File: src/rtl/baud_pkg.sv
// ---------------------------------------------------------------------------
// baud_pkg
// Shared constants and elaboration-time helpers for the baud tick generator:
//   - default clock / base-rate / oversample constants
//   - div_for()   : clock cycles per oversample tick for one rate
//   - min_cnt_w() : smallest prescaler width able to hold the slowest divisor
//   - ticks_t     : the registered tick bundle
// ---------------------------------------------------------------------------
package baud_pkg;

    localparam int unsigned CLK_FREQ_DEF   = 50_000_000;
    localparam int unsigned BASE_BAUD_DEF  = 2400;
    localparam int unsigned OVERSAMPLE_DEF = 16;

    typedef struct packed {
        logic os_tick;
        logic mid_tick;
        logic bit_tick;
    } ticks_t;

    // Rate sel runs at base << sel; the divisor is rounded half-up so the
    // worst-case rate error is half a clock per oversample period.
    function automatic longint unsigned div_for(
        input longint unsigned clk,
        input longint unsigned base,
        input int unsigned     sel,
        input longint unsigned os
    );
        longint unsigned r;
        r = base << sel;
        return (clk + (r * os) / 2) / (r * os);
    endfunction

    // Rate 0 is the slowest and so has the largest divisor; the counter only
    // ever holds divisor-1, so 2**w >= divisor is sufficient.
    function automatic int unsigned min_cnt_w(
        input longint unsigned clk,
        input longint unsigned base,
        input longint unsigned os
    );
        longint unsigned d;
        int unsigned     w;
        d = div_for(clk, base, 0, os);
        w = 1;
        while ((longint'(1) << w) < d) w++;
        return w;
    endfunction

endpackage

File: src/rtl/baud_tick_gen_if.sv
// ---------------------------------------------------------------------------
// baud_tick_gen_if
// Control and tick bundle of the baud tick generator.
//   enable   : 1 = run, 0 = hold phase at start
//   baud_sel : requested rate
//   sync     : single-cycle phase restart request
//   os_tick / mid_tick / bit_tick : one-cycle tick pulses
//   cur_sel  : rate currently in effect
// master = the user (UART tx/rx), slave = the generator.
// ---------------------------------------------------------------------------
interface baud_tick_gen_if #(
    parameter int unsigned SEL_W = 2
);
    logic             enable;
    logic [SEL_W-1:0] baud_sel;
    logic             sync;
    logic             os_tick;
    logic             mid_tick;
    logic             bit_tick;
    logic [SEL_W-1:0] cur_sel;

    modport master (
        output enable, baud_sel, sync,
        input  os_tick, mid_tick, bit_tick, cur_sel
    );

    modport slave (
        input  enable, baud_sel, sync,
        output os_tick, mid_tick, bit_tick, cur_sel
    );
endinterface

File: src/rtl/baud_prescaler.sv
// ---------------------------------------------------------------------------
// baud_prescaler
// Reloadable down-counter.
//   clock    : system clock, rising edge
//   load     : force count to load_val (highest priority)
//   load_val : reload value (divisor - 1)
//   en       : count; on reaching zero the counter reloads load_val
//   zero     : count is zero (terminal state; the owner decides if it ticks)
// There is no reset port: the owner holds load during reset, which puts the
// counter in a known state on the same edge.
// ---------------------------------------------------------------------------
module baud_prescaler #(
    parameter int unsigned CNT_W = 16
) (
    input  logic             clock,
    input  logic             load,
    input  logic [CNT_W-1:0] load_val,
    input  logic             en,
    output logic             zero
);

    logic [CNT_W-1:0] count_q;
    logic [CNT_W-1:0] count_d;

    assign zero = (count_q == '0);

    always_comb begin
        count_d = count_q;
        if (load) begin
            count_d = load_val;
        end else if (en) begin
            count_d = zero ? load_val : count_q - CNT_W'(1);
        end
    end

    always_ff @(posedge clock) begin
        count_q <= count_d;
    end

endmodule

File: src/rtl/baud_tick_gen.sv
// ---------------------------------------------------------------------------
// baud_tick_gen
// Oversample / mid-bit / bit tick generator with a power-of-two rate ladder
// above BASE_BAUD and an on-demand phase restart.
//   clock : system clock, rising edge
//   reset : synchronous, active-low
//   bus   : baud_tick_gen_if.slave (enable, baud_sel, sync in;
//           os_tick, mid_tick, bit_tick, cur_sel out)
// Restart priority per edge: reset, rate change, sync, disable. A restart
// reloads the prescaler, zeroes the phase and suppresses every tick.
// ---------------------------------------------------------------------------
module baud_tick_gen
    import baud_pkg::*;
#(
    parameter int unsigned CLK_FREQ   = CLK_FREQ_DEF,
    parameter int unsigned BASE_BAUD  = BASE_BAUD_DEF,
    parameter int unsigned SEL_W      = 2,
    parameter int unsigned OVERSAMPLE = OVERSAMPLE_DEF,
    parameter int unsigned CNT_W      = 16
) (
    input  logic           clock,
    input  logic           reset,
    baud_tick_gen_if.slave bus
);

    localparam int unsigned NUM_RATES = 1 << SEL_W;
    localparam int unsigned PH_W      = $clog2(OVERSAMPLE);
    localparam logic [PH_W-1:0] MID_PH  = PH_W'(OVERSAMPLE / 2 - 1);
    localparam logic [PH_W-1:0] LAST_PH = PH_W'(OVERSAMPLE - 1);

    if (CNT_W < min_cnt_w(CLK_FREQ, BASE_BAUD, OVERSAMPLE)) begin : g_cnt_w_chk
        $error("baud_tick_gen: CNT_W too small for the slowest divisor");
    end
    if ((OVERSAMPLE < 4) || (OVERSAMPLE % 2 != 0)) begin : g_os_chk
        $error("baud_tick_gen: OVERSAMPLE must be even and >= 4");
    end

    // Per-rate reload values (divisor - 1), fixed at elaboration.
    logic [CNT_W-1:0] div_m1 [NUM_RATES];

    for (genvar gi = 0; gi < NUM_RATES; gi++) begin : g_div
        localparam longint unsigned DIV =
            div_for(CLK_FREQ, BASE_BAUD, gi, OVERSAMPLE);
        if (DIV < 1) begin : g_div_chk
            $error("baud_tick_gen: rate too fast for CLK_FREQ");
        end
        assign div_m1[gi] = CNT_W'(DIV - 1);
    end

    ticks_t           ticks_q, ticks_d;
    logic [SEL_W-1:0] cur_sel_q, cur_sel_d;
    logic [PH_W-1:0]  phase_q, phase_d;

    logic             pre_load;
    logic [CNT_W-1:0] pre_val;
    logic             pre_en;
    logic             pre_zero;

    baud_prescaler #(
        .CNT_W (CNT_W)
    ) u_prescaler (
        .clock    (clock),
        .load     (pre_load),
        .load_val (pre_val),
        .en       (pre_en),
        .zero     (pre_zero)
    );

    always_comb begin
        cur_sel_d = cur_sel_q;
        phase_d   = phase_q;
        ticks_d   = '0;
        pre_load  = 1'b0;
        pre_val   = div_m1[cur_sel_q];
        pre_en    = 1'b0;

        if (!reset) begin
            cur_sel_d = '0;
            phase_d   = '0;
            pre_load  = 1'b1;
            pre_val   = div_m1[0];
        end else if (bus.baud_sel != cur_sel_q) begin
            // A rate change restarts with the new divisor, even when idle.
            cur_sel_d = bus.baud_sel;
            phase_d   = '0;
            pre_load  = 1'b1;
            pre_val   = div_m1[bus.baud_sel];
        end else if (bus.sync || !bus.enable) begin
            // Also wins over a coincident prescaler terminal count.
            phase_d  = '0;
            pre_load = 1'b1;
        end else begin
            pre_en = 1'b1;
            if (pre_zero) begin
                // mid/bit decode uses the phase before this increment.
                ticks_d.os_tick  = 1'b1;
                ticks_d.mid_tick = (phase_q == MID_PH);
                ticks_d.bit_tick = (phase_q == LAST_PH);
                phase_d = (phase_q == LAST_PH) ? '0 : phase_q + PH_W'(1);
            end
        end
    end

    always_ff @(posedge clock) begin
        if (!reset) begin
            ticks_q   <= '0;
            cur_sel_q <= '0;
            phase_q   <= '0;
        end else begin
            ticks_q   <= ticks_d;
            cur_sel_q <= cur_sel_d;
            phase_q   <= phase_d;
        end
    end

    assign bus.os_tick  = ticks_q.os_tick;
    assign bus.mid_tick = ticks_q.mid_tick;
    assign bus.bit_tick = ticks_q.bit_tick;
    assign bus.cur_sel  = cur_sel_q;

endmodule

File: src/flat_wrapper.sv
// flat-port wrapper written by rule: the top's interface ports become plain ports
module baud_tick_gen_flat import baud_pkg::*;
#(
    parameter int unsigned CLK_FREQ   = CLK_FREQ_DEF,
    parameter int unsigned BASE_BAUD  = BASE_BAUD_DEF,
    parameter int unsigned SEL_W      = 2,
    parameter int unsigned OVERSAMPLE = OVERSAMPLE_DEF,
    parameter int unsigned CNT_W      = 16
)
  (clock, reset, bus_enable, bus_baud_sel, bus_sync, bus_os_tick, bus_mid_tick, bus_bit_tick, bus_cur_sel);
  baud_tick_gen_if #(.SEL_W(SEL_W)) bus_i ();
  input  logic clock;
  input  logic reset;
  input wire logic [$bits(bus_i.enable)-1:0] bus_enable;
  input wire logic [$bits(bus_i.baud_sel)-1:0] bus_baud_sel;
  input wire logic [$bits(bus_i.sync)-1:0] bus_sync;
  output wire logic [$bits(bus_i.os_tick)-1:0] bus_os_tick;
  output wire logic [$bits(bus_i.mid_tick)-1:0] bus_mid_tick;
  output wire logic [$bits(bus_i.bit_tick)-1:0] bus_bit_tick;
  output wire logic [$bits(bus_i.cur_sel)-1:0] bus_cur_sel;
  assign bus_i.enable = bus_enable;
  assign bus_i.baud_sel = bus_baud_sel;
  assign bus_i.sync = bus_sync;
  assign bus_os_tick = bus_i.os_tick;
  assign bus_mid_tick = bus_i.mid_tick;
  assign bus_bit_tick = bus_i.bit_tick;
  assign bus_cur_sel = bus_i.cur_sel;
  baud_tick_gen #(.CLK_FREQ(CLK_FREQ), .BASE_BAUD(BASE_BAUD), .SEL_W(SEL_W), .OVERSAMPLE(OVERSAMPLE), .CNT_W(CNT_W)) u_core (.clock(clock), .reset(reset), .bus(bus_i));
endmodule
File: config.mk
export PLATFORM = ihp-sg13g2
export DESIGN_NAME = baud_tick_gen_flat
export DESIGN_NICKNAME = d
export VERILOG_FILES = /design/src/rtl/baud_pkg.sv /design/src/rtl/baud_tick_gen_if.sv /design/src/rtl/baud_prescaler.sv /design/src/rtl/baud_tick_gen.sv /design/src/flat_wrapper.sv
export SDC_FILE = /design/constraint.sdc
export NUM_CORES = 1
export LEC_CHECK = 0
export BUFFER_PORTS_ARGS = -buffer_cell sg13g2_buf_2
export CAP_MARGIN = 40
export CORE_ASPECT_RATIO = 1.1
export CORE_MARGIN = 24
export CORE_UTILIZATION = 26
export CTS_CLUSTER_SIZE = 6
export DETAILED_ROUTE_END_ITERATION = 10
export HOLD_SLACK_MARGIN = 0.12
export MAX_ROUTING_LAYER = Metal4
export PLACE_DENSITY = 0.43
export SLEW_MARGIN = 30
export SYNTH_ARGS = -nofsm -noshare
export SYNTH_HDL_FRONTEND = slang
export SYNTH_SLANG_ARGS = --single-unit
File: constraint.sdc
create_clock -name clock -period 1.4 [get_ports clock]
set_input_delay 0.07 -clock clock [delete_from_list [all_inputs] [get_ports clock]]
set_output_delay 0.07 -clock clock [all_outputs]
set_load 0.02 [all_outputs]
==> impl_metrics.py, run 1 <==
metrics = {
    "drt": {
        "wl_metal4_um": 24,
        "detailed_routing_iteration_count_for_the_pre_antenna_repair_pass": 4,
        "detail_route.wl_per_cell_um": 21.1,
        "vias": 993,
        "ant_nets": 0,
        "drt_wl_total_mm": 3.82,
        "metal3RoutedLength_mm": 1.78,
        "detail_route.vias_per_cell": 5.49,
        "drt_drc_violations_left": 0,
        "routedLengthmetal2_mm": 2.01,
        "first_iter_violations": 16,
    },
    "power": {
        "p_leak_nw": 365,
        "irDropWorstVdd_uv": 2500,
        "netSwitchingPower_mw": 0.225,
        "net_switching_share_of_the_total_power": 0.163,
        "comb_power_share": 0.066,
        "internal_power_mw": 1.16,
        "seq_power_share": 0.715,
        "power_density_mw_per_mm2": 498,
        "clock_power_share": 0.219,
    },
    "cts": {
        "cts_inserted_buffers": 5,
        "clk_latency_ps": 190,
        "clk_pin_slew_ps": 50,
        "number_of_gates_given_a_new_drive_strength_after_cts": 0,
        "number_of_sinks_driven_by_the_clock_tree": 25,
        "cts.htree.levels": 2,
        "ctsRootBufferMaster": "buf_4",
        "tritoncts": "done",
        "cts_buffer_depth": 2,
    },
    "logic_synthesis": {
        "synth.most_common_cell": "dfrbpq_1",
        "synth-xor-area-share": 0.0625,
        "mappedNetlistArea_mm2": 0.00232,
        "synth.largest_area_cell": "dfrbpq_1",
        "simple_gate_share_of_the_synthesized_area": 0.212,
        "synth_compound_gate_area_share": 0.0875,
        "synth.top_cell.area_share": 0.527,
        "ys_types": 30,
        "post_synth_top_flop": "dfrbpq_1",
        "yosys_register_bits": 25,
        "synth_top_cells_by_area": "dfrbpq_1 53%, mux2_1 7.8%, o21ai_1 3.9%, xnor2_1 3.8%, a21oi_1 3.1%",
        "ys_warn_count": 1,
        "post_synthesis_cells": 128,
        "synthMuxAreaShare": 0.0781,
        "post_synth.cell_area_avg_um2": 18.1,
        "synth_top_cells_by_count": "25 x dfrbpq_1, 10 x mux2_1, 10 x o21ai_1",
        "ys_seq_area_frac": 0.527,
        "combinational_family_with_the_most_area_after_synthesis": "simple AND/OR/NAND/NOR gates",
    },
    "critical_path": {
        "critPathArrivalTime_ps": 1350,
        "crit_path_max_cell_delay_ps": 220,
        "required_ps": 1480,
        "worst_path_cell_with_the_longest_stage_delay": "dfrbpq_1",
        "critical-path-top-delay-family": "simple AND/OR/NAND/NOR gates",
        "r2r_setup_slack_ps": 130,
        "crit_path_end_kind": "flip-flop",
        "worstPathBufferInverterCount": 1,
        "ordered_cell_list_for_the_critical_path": "nor4_2, buf_1, and3_2, a21oi_2, mux2_1",
        "path_class": "flip-flop to flip-flop",
        "critical_path.startpoint_type": "flip-flop",
        "cp_max_fo": 8,
    },
    "cells_and_area": {
        "area_delta_synth_final_pct": 19.5,
        "antenna_cells": 0,
        "final_net_count": 186,
        "layout-drive-gt1-share": 0.105,
        "fillerInstances": 569,
        "final_cell_area_mm2": 0.00277,
    },
    "status": {
        "status": "finished, final reports clean",
    },
    "timing": {
        "max_clock_freq_ghz": 0.787,
        "period_minus_slack_ps": 1270,
        "timing.clock.skew_ps": 4.16,
        "report.final.slew_viol_count": 0,
        "max_slew.worst_pin.slew_ps": 320,
        "layout_worst_path_cycle_share": 0.908,
        "pins_over_their_fanout_limit": 0,
        "setup_viol_count_final": 0,
        "setup_total_negative_slack_ps": 0,
        "rsz0062_at_grt": "false",
        "slew-limit-headroom": 0.872,
        "finalHoldViolations": 0,
    },
    "floorplanning": {
        "die_area_mm2": 0.0203,
        "dieWidth_um": 138,
        "floorplan.die.height_um": 147,
        "io-pin-count": 11,
        "fp.coreArea_mm2": 0.00848,
        "tapCellCount": 0,
        "rows": 25,
        "initial_utilization": 0.274,
    },
    "grt": {
        "grt_overflow": 0,
        "grt_pass1_wl_mm": 6.16,
        "grt_start_max_net_pins": 9,
        "groute.usage.overall": 0.0382,
        "number_of_antenna_violations_at_the_first_check_in_global_routing": 0,
        "grt_pass1_vias": 1045,
    },
    "run": {
        "maxCapViolations": 0,
    },
    "placed_design": {
        "postPlaceCellArea_mm2": 0.00263,
        "dpl.hpwl_mm": 2.99,
        "gp_routability_congestion": 0.618,
        "place.port_buffers": 10,
    },
    "min_path": {
        "kind_of_path_behind_the_tightest_hold_check": "input pin to flip-flop",
    },
}
[routing by layer]
metal	up-vias	global-route usage	share of wire
Metal2	441	0.0636	0.53
Metal4	0	0	0.0063
Metal3	6	0.0478	0.47
Metal1	546	-	-
Metal5	-	-	0
[path summary, 6_finish.rpt]
check / start / end / cells past startpoint
min: bus_baud_sel[1] / u_core.u_prescaler.count_q[3] / 3
max reg2reg: u_core.u_prescaler.count_q[0] / u_core.u_prescaler.count_q[1] / 5
max: u_core.u_prescaler.count_q[0] / u_core.u_prescaler.count_q[1] / 5
min reg2reg: u_core.phase_q[3] / u_core.bus.mid_tick / 1
[cell type report]
type,instances,area [µm²],area share
Clock buffer,5,72.6,0.0262
Clock inverter,3,16.3,0.00589
Sequential cell,25,1220,0.441
Inverter,7,38.1,0.0137
Tie cell,25,181,0.0654
Timing Repair Buffer,24,220,0.0791
Multi-Input combinational cell,92,1020,0.368
[sequential cells by signal (all words and copies together) (netlist names)]
name and count:
u_core.bus.bit_tick 1, u_core.bus.cur_sel 2, u_core.bus.mid_tick 1, u_core.bus.os_tick 1, u_core.phase_q 4, u_core.u_prescaler.count_q 16
[logic make-up after synthesis]
family / count (synthesis)
AND/OR/NAND/NOR: 51
flip-flops: 25
AO/OA/AOI/OAI: 21
XOR/XNOR: 10
multiplexers: 10
buffers and inverters: 10
other: 1
[what timing repair did]
action	in CTS	in global routing
setup buffers	0	1
setup endpoints to repair	0	2
endpoints found under the hold margin	2	0
hold buffers	3	0
[power groups by stage]
stage	sequential [mW]	clock, mW	combinational (mW)
6_report	0.989	0.303	0.0908
5_1_grt	0.989	0.347	0.103
4_1_cts	0.988	0.318	0.0910
3_5_place_dp	1.00	0	0.0855
3_3_place_gp	1.00	0	0.0848
2_1_floorplan	1.00	0	0.0589
[tightest hold or removal path, delay by kind of cell]
kind          cells  cell delay (ps)
simple gates      1               60
mux               1              110
buf+inv           1               70
[placed cells by master (no fill, tap or decap), drive strengths merged, types with 5 or more instances in the layout]
master  count
buf        26
dfrbpq     25
tiehi      25
inv        10
o21ai      10
mux2       10
a21oi       9
nor2        7
nor3        7
and2        6
xnor2       6
nand2       5
[through the flow]
| step | power (mW) | worst slack (ps) | util | cells | hold slack, ps |
|---|---|---|---|---|---|
| CTS | 1.40 | 68.8 | 0.326 | 180 | 136 |
| finish | 1.38 | 129 | 0.327 | 181 | 147 |
| global route | 1.44 | 41.6 | 0.327 | 181 | 142 |
| floorplan | 1.06 | 206 | - | 152 | 174 |
| detailed placement | 1.09 | 83.7 | 0.310 | 169 | 277 |
| global placement | 1.09 | 65.1 | 0.310 | 169 | 265 |
No activity file was read; power rests on OpenSTA's default activity.
==> run 2, diff against run 1 <==
--- a/config.mk
+++ b/config.mk
@@ -7,14 +7,13 @@
 export LEC_CHECK = 0
 export BUFFER_PORTS_ARGS = -buffer_cell sg13g2_buf_2
 export CAP_MARGIN = 40
-export CORE_ASPECT_RATIO = 1.1
 export CORE_MARGIN = 24
-export CORE_UTILIZATION = 26
+export CORE_UTILIZATION = 58
 export CTS_CLUSTER_SIZE = 6
 export DETAILED_ROUTE_END_ITERATION = 10
 export HOLD_SLACK_MARGIN = 0.12
 export MAX_ROUTING_LAYER = Metal4
-export PLACE_DENSITY = 0.43
+export PLACE_DENSITY = 0.82
 export SLEW_MARGIN = 30
 export SYNTH_ARGS = -nofsm -noshare
 export SYNTH_HDL_FRONTEND = slang
==> run 2 against run 1 <==
Compared with the run above: routed wire length rose by 2.5%; largest power group unchanged; non-clock buffer count stayed put; hold slack gained 49 ps; register-to-register slack barely moved; total power is 5.6% lower.
==> impl_metrics.py, run 2 (synthesis gave the netlist of run 1 again) <==
metrics = {
    "status": {
        "status": "finished, final reports clean",
    },
    "critical_path": {
        "worst_path_cell_with_the_longest_stage_delay": "dfrbpq_1",
        "crit_path_max_cell_delay_ps": 240,
        "ordered_cell_list_for_the_critical_path": "nor4_2, buf_1, and3_2, a21oi_2, buf_8, mux2_1",
        "critical_path.reg2reg.startpoint": "u_core.u_prescaler.count_q[0]",
        "critical_path.startpoint_type": "flip-flop",
        "r2r_setup_slack_ps": 130,
        "critPathArrivalTime_ps": 1360,
        "timing.rr.end": "u_core.u_prescaler.count_q[2]",
        "required_ps": 1490,
        "path_class": "flip-flop to flip-flop",
        "reg2regPathDepth": 6,
        "crit_path_end_kind": "flip-flop",
        "cp_max_fo": 7,
    },
    "cells_and_area": {
        "flip_flop_count_of_the_largest_register_all_copies_and_words_added": 16,
        "finalCoreUtilization": 0.729,
        "final_net_count": 186,
        "layout-drive-gt1-share": 0.110,
        "highest_count_cells_in_the_layout_ignoring_fill_and_taps": "25 x dfrbpq_1, 25 x tiehi, 15 x buf_2",
        "fillerInstances": 171,
        "antenna_cells": 0,
        "final_cell_area_mm2": 0.00277,
        "area_delta_synth_final_pct": 19.4,
        "largest_register": "u_core.u_prescaler.count_q",
    },
    "power": {
        "internal_power_mw": 1.09,
        "irDropWorstVdd_uv": 1980,
        "clock_power_share": 0.174,
        "power_density_mw_per_mm2": 471,
        "p_leak_nw": 79.5,
        "net_switching_share_of_the_total_power": 0.163,
        "netSwitchingPower_mw": 0.213,
        "seq_power_share": 0.753,
        "comb_power_share": 0.073,
    },
    "cts": {
        "clk_latency_ps": 200,
        "number_of_gates_given_a_new_drive_strength_after_cts": 0,
        "cts.htree.levels": 2,
        "cts_buffer_depth": 2,
        "ctsRootBufferMaster": "buf_2",
        "cts_inserted_buffers": 5,
        "clk_pin_slew_ps": 70,
        "tritoncts": "done",
        "number_of_sinks_driven_by_the_clock_tree": 25,
    },
    "timing": {
        "rsz0062_at_grt": "false",
        "report.final.slew_viol_count": 0,
        "slew-limit-headroom": 0.870,
        "worst_setup_slack_after_layout_ps": 130,
        "max_clock_freq_ghz": 0.787,
        "finalHoldViolations": 0,
        "setup_total_negative_slack_ps": 0,
        "layout_worst_path_cycle_share": 0.907,
        "max_slew.worst_pin.slew_ps": 327,
        "pins_over_their_fanout_limit": 0,
        "setup_viol_count_final": 0,
        "timing.clock.skew_ps": 6.95,
        "period_minus_slack_ps": 1270,
    },
    "grt": {
        "grt_pass1_wl_mm": 6.42,
        "groute.usage.overall": 0.0659,
        "grt_pass1_vias": 1036,
        "grt_overflow": 0,
        "number_of_antenna_violations_at_the_first_check_in_global_routing": 0,
        "grt_start_max_net_pins": 9,
    },
    "drt": {
        "metal3RoutedLength_mm": 1.65,
        "vias": 1060,
        "detailed_routing_iteration_count_for_the_pre_antenna_repair_pass": 4,
        "routedLengthmetal2_mm": 2.09,
        "drt_drc_violations_left": 0,
        "wl_metal4_um": 179,
        "detail_route.vias_per_cell": 5.86,
        "ant_nets": 0,
        "drt_wl_total_mm": 3.91,
        "first_iter_violations": 83,
        "detail_route.wl_per_cell_um": 21.6,
    },
    "floorplanning": {
        "floorplan.die.height_um": 111,
        "initial_utilization": 0.611,
        "fp.coreArea_mm2": 0.00380,
        "tapCellCount": 0,
        "dieWidth_um": 111,
        "die_area_mm2": 0.0124,
        "io-pin-count": 11,
        "rows": 16,
    },
    "placed_design": {
        "dpl.hpwl_mm": 2.97,
        "postPlaceCellArea_mm2": 0.00261,
        "place.port_buffers": 10,
        "place_worst_setup_slack_ps": 132,
        "gp_routability_congestion": 0.646,
    },
    "min_path": {
        "kind_of_path_behind_the_tightest_hold_check": "input pin to flip-flop",
        "worst_hold_path.endpoint": "u_core.u_prescaler.count_q[8]",
        "hold_path.startpoint": "bus_enable",
        "holdPathStages": 4,
    },
    "run": {
        "maxCapViolations": 0,
    },
}
-- run 2: cell types whose count changed in the layout (fill, tap and decap cells not counted), sizes merged --
| cell | change |
|---|---|
| dlygate4sd3 | +1 |
| buf | -1 |
-- run 2: area by class of cell --
class / instances / area [µm²] / share of cell area
multi-input combinational: 92 / 1020 / 0.368
tie: 25 / 181 / 0.0654
clock buffer: 5 / 45.4 / 0.0164
inverter: 7 / 38.1 / 0.0137
clock inverter: 3 / 16.3 / 0.00589
timing repair buffer: 24 / 245 / 0.0884
sequential: 25 / 1220 / 0.442
-- run 2: worst max-delay path by stage --
stage / from / to / slack, ps / cells past startpoint
floorplan: u_core.u_prescaler.count_q[0] / u_core.u_prescaler.count_q[0] / 210 / 5
global placement: u_core.u_prescaler.count_q[0] / u_core.u_prescaler.count_q[3] / 170 / 5
detailed placement: u_core.u_prescaler.count_q[0] / u_core.u_prescaler.count_q[3] / 130 / 5
CTS: u_core.u_prescaler.count_q[0] / u_core.u_prescaler.count_q[7] / 100 / 5
global route: u_core.u_prescaler.count_q[0] / u_core.u_prescaler.count_q[7] / 40 / 6
finish: u_core.u_prescaler.count_q[0] / u_core.u_prescaler.count_q[2] / 130 / 6
-- run 2: power groups by stage --
stage	sequential, mW	clock, mW	combinational, mW
2_1_floorplan	1.00	0	0.0589
3_3_place_gp	1.00	0	0.0802
3_5_place_dp	1.00	0	0.0833
4_1_cts	0.983	0.237	0.0888
5_1_grt	0.982	0.268	0.105
6_report	0.984	0.227	0.0952
-- run 2: critical path: cells and delay by family (launching register included) --
kind | cells | cell delay (ps)
simple gates | 2 | 390
buf+inv | 2 | 300
flops | 1 | 240
mux | 1 | 130
compound gates | 1 | 90
-- run 2: repair_timing --
item	CTS	global route
hold buffers	3	1
endpoints found under the hold margin	2	3
setup buffers	0	3
setup endpoints to repair	0	5
-- run 2: routing by layer --
layer,up-vias,track usage,part of all wire
Metal2,472,0.124,0.53
Metal1,544,-,-
Metal3,44,0.0713,0.42
Metal4,0,0.000386,0.046
Metal5,-,-,0
-- run 2: per-stage QoR --
step,std cells,hold slack (ps),power [mW]
floorplan,152,174,1.06
global placement,166,267,1.08
detailed placement,166,267,1.09
CTS,177,122,1.31
global route,181,178,1.35
finish,181,196,1.31
==> run 3, diff against run 2 <==
--- a/config.mk
+++ b/config.mk
@@ -5,15 +5,17 @@
 export SDC_FILE = /design/constraint.sdc
 export NUM_CORES = 1
 export LEC_CHECK = 0
+export ABC_AREA = 0
 export BUFFER_PORTS_ARGS = -buffer_cell sg13g2_buf_2
 export CAP_MARGIN = 40
 export CORE_MARGIN = 24
-export CORE_UTILIZATION = 58
+export CORE_UTILIZATION = 60
+export CTS_BUF_LIST = sg13g2_buf_4
 export CTS_CLUSTER_SIZE = 6
 export DETAILED_ROUTE_END_ITERATION = 10
 export HOLD_SLACK_MARGIN = 0.12
 export MAX_ROUTING_LAYER = Metal4
-export PLACE_DENSITY = 0.82
+export PLACE_DENSITY = 0.85
 export SLEW_MARGIN = 30
 export SYNTH_ARGS = -nofsm -noshare
 export SYNTH_HDL_FRONTEND = slang
==> run 3 against run 2 <==
Compared with the run above: total power up 5.0%; via count down 2.5%; register-to-register slack gained 20 ps; utilization grew 6.2 points; count of clock-buffer cells in the layout is the same; fmax shrank 2.5%; combinational power fell by 4.1%; worst setup slack worse by 32 ps; largest cell class unchanged.
==> impl_metrics.py, run 3 (synthesis gave the netlist of run 1 again) <==
metrics = {
    "timing": {
        "max_slew.worst_pin.slew_ps": 301,
        "rsz0062_at_grt": "false",
        "timing.clock.skew_ps": 3.89,
        "period_minus_slack_ps": 1300,
        "max_clock_freq_ghz": 0.768,
        "pins_over_their_fanout_limit": 0,
        "slew-limit-headroom": 0.880,
        "whs_ps": 159,
        "layout_worst_path_cycle_share": 0.931,
        "finalHoldViolations": 0,
        "worst_setup_slack_after_layout_ps": 97.2,
        "setup_viol_count_final": 0,
        "report.final.slew_viol_count": 0,
        "setup_total_negative_slack_ps": 0,
    },
    "cts": {
        "clk_latency_ps": 190,
        "cts_inserted_buffers": 5,
        "ctsRootBufferMaster": "buf_4",
        "cts.htree.levels": 2,
        "number_of_gates_given_a_new_drive_strength_after_cts": 0,
        "cts_buffer_depth": 2,
        "clk_pin_slew_ps": 50,
        "number_of_sinks_driven_by_the_clock_tree": 25,
        "tritoncts": "done",
    },
    "critical_path": {
        "ordered_cell_list_for_the_critical_path": "dlygate4sd3_1, buf_2, nand3b_1, or3_1, a21oi_2, mux2_1",
        "crit_path_end_kind": "flip-flop",
        "critPathArrivalTime_ps": 1380,
        "crit_path_max_cell_delay_ps": 370,
        "worst_path_cell_with_the_longest_stage_delay": "dlygate4sd3_1",
        "cp_max_fo": 8,
        "critical_path.startpoint_type": "input pin",
        "required_ps": 1480,
        "path_class": "input pin to flip-flop",
        "reg2regPathDepth": 5,
    },
    "grt": {
        "metal2_usage": 0.116,
        "globalRoutemetal3Util": 0.0654,
        "grt_start_max_net_pins": 9,
        "grt_overflow": 0,
        "number_of_antenna_violations_at_the_first_check_in_global_routing": 0,
        "globalRoutemetal4Util": 0,
        "grt_pass1_vias": 992,
        "grt_pass1_wl_mm": 5.93,
        "groute.usage.overall": 0.0608,
        "gr_peak_layer": "Metal2",
    },
    "min_path": {
        "holdPathStages": 3,
        "kind_of_path_behind_the_tightest_hold_check": "input pin to flip-flop",
    },
    "floorplanning": {
        "fp.coreArea_mm2": 0.00351,
        "floorplan.die.height_um": 110,
        "rows": 15,
        "dieWidth_um": 110,
        "io-pin-count": 11,
        "initial_utilization": 0.661,
        "tapCellCount": 0,
        "die_area_mm2": 0.0121,
    },
    "power": {
        "netSwitchingPower_mw": 0.214,
        "p_leak_nw": 58.1,
        "internal_power_mw": 1.16,
        "clock_power_share": 0.210,
        "net_switching_share_of_the_total_power": 0.156,
        "power_density_mw_per_mm2": 494,
        "seq_power_share": 0.724,
        "irDropWorstVdd_uv": 1970,
        "comb_power_share": 0.067,
    },
    "cells_and_area": {
        "finish.cell_count_without_fillers": 180,
        "flip_flop_count_of_the_largest_register_all_copies_and_words_added": 16,
        "layout-drive-gt1-share": 0.117,
        "fillerInstances": 156,
        "area_delta_synth_final_pct": 19.5,
        "largest_register": "u_core.u_prescaler.count_q",
        "final_net_count": 185,
        "highest_count_cells_in_the_layout_ignoring_fill_and_taps": "25 x dfrbpq_1, 25 x tiehi, 11 x buf_2",
        "final_cell_area_mm2": 0.00278,
        "antenna_cells": 0,
    },
    "placed_design": {
        "place.port_buffers": 10,
        "dpl.hpwl_mm": 2.73,
        "gp_routability_congestion": 0.651,
        "count_of_placed_standard_cells_including_taps": 168,
        "place_worst_setup_slack_ps": 126,
        "postPlaceCellArea_mm2": 0.00262,
    },
    "drt": {
        "detail_route.wl_per_cell_um": 20.5,
        "detailed_routing_iteration_count_for_the_pre_antenna_repair_pass": 4,
        "drt_wl_total_mm": 3.69,
        "ant_nets": 0,
        "first_iter_violations": 55,
        "detail_route.vias_per_cell": 5.74,
        "drt_drc_violations_left": 0,
        "vias": 1034,
    },
    "status": {
        "status": "finished, final reports clean",
    },
    "run": {
        "maxCapViolations": 0,
    },
}
run 3: cell types whose count changed in the layout (fill, tap and decap cells not counted), sizes merged:
| cell | delta |
|---|---|
| dlygate4sd3 | -1 |
run 3: power groups by stage:
stage | clock (mW) | combinational, mW | sequential, mW
3_3_place_gp | 0 | 0.0801 | 1.00
4_1_cts | 0.296 | 0.0886 | 0.991
6_report | 0.288 | 0.0913 | 0.992
3_5_place_dp | 0 | 0.0829 | 1.00
5_1_grt | 0.323 | 0.102 | 0.992
2_1_floorplan | 0 | 0.0589 | 1.00
run 3: through the flow:
stage | utilization | total power [mW]
after global routing | 0.791 | 1.42
after global placement | 0.747 | 1.08
after detailed placement | 0.747 | 1.09
after floorplan | - | 1.06
final | 0.791 | 1.37
after CTS | 0.787 | 1.38
run 3: metal layers:
| metal | vias to the layer above | share of wire | wire length, µm |
|---|---|---|---|
| Metal5 | - | 0 | 0 |
| Metal4 | 0 | 0.042 | 154 |
| Metal3 | 37 | 0.43 | 1580 |
| Metal2 | 452 | 0.53 | 1950 |
| Metal1 | 545 | - | - |
run 3: worst paths after layout:
kind	slack (ps)	startpoint	end
max	100	reset	u_core.u_prescaler.count_q[5]
min	160	bus_baud_sel[1]	u_core.u_prescaler.count_q[9]
max reg2reg	150	u_core.u_prescaler.count_q[0]	u_core.u_prescaler.count_q[5]
min reg2reg	280	u_core.phase_q[3]	u_core.bus.mid_tick
run 3: area by class of cell:
type                       instances  area, µm²  area share
inverter                           7       38.1      0.0137
multi-input combinational         92       1020       0.368
sequential                        25       1220       0.441
clock buffer                       5       72.6      0.0261
clock inverter                     3       16.3     0.00588
timing repair buffer              23        221      0.0797
tie                               25        181      0.0654
run 3: repair_timing:
item / CTS / global route
endpoints found under the setup margin: 0 / 1
hold buffers: 3 / 0
endpoints found under the hold margin: 2 / 0
setup buffers: 0 / 1
run 3: critical path: cells and delay by family:
family | cells | cell delay (ps)
AOI/OAI and AO/OA | 1 | 250
buffers and inverters | 2 | 470
muxes | 1 | 220
and+or+nand+nor | 2 | 360
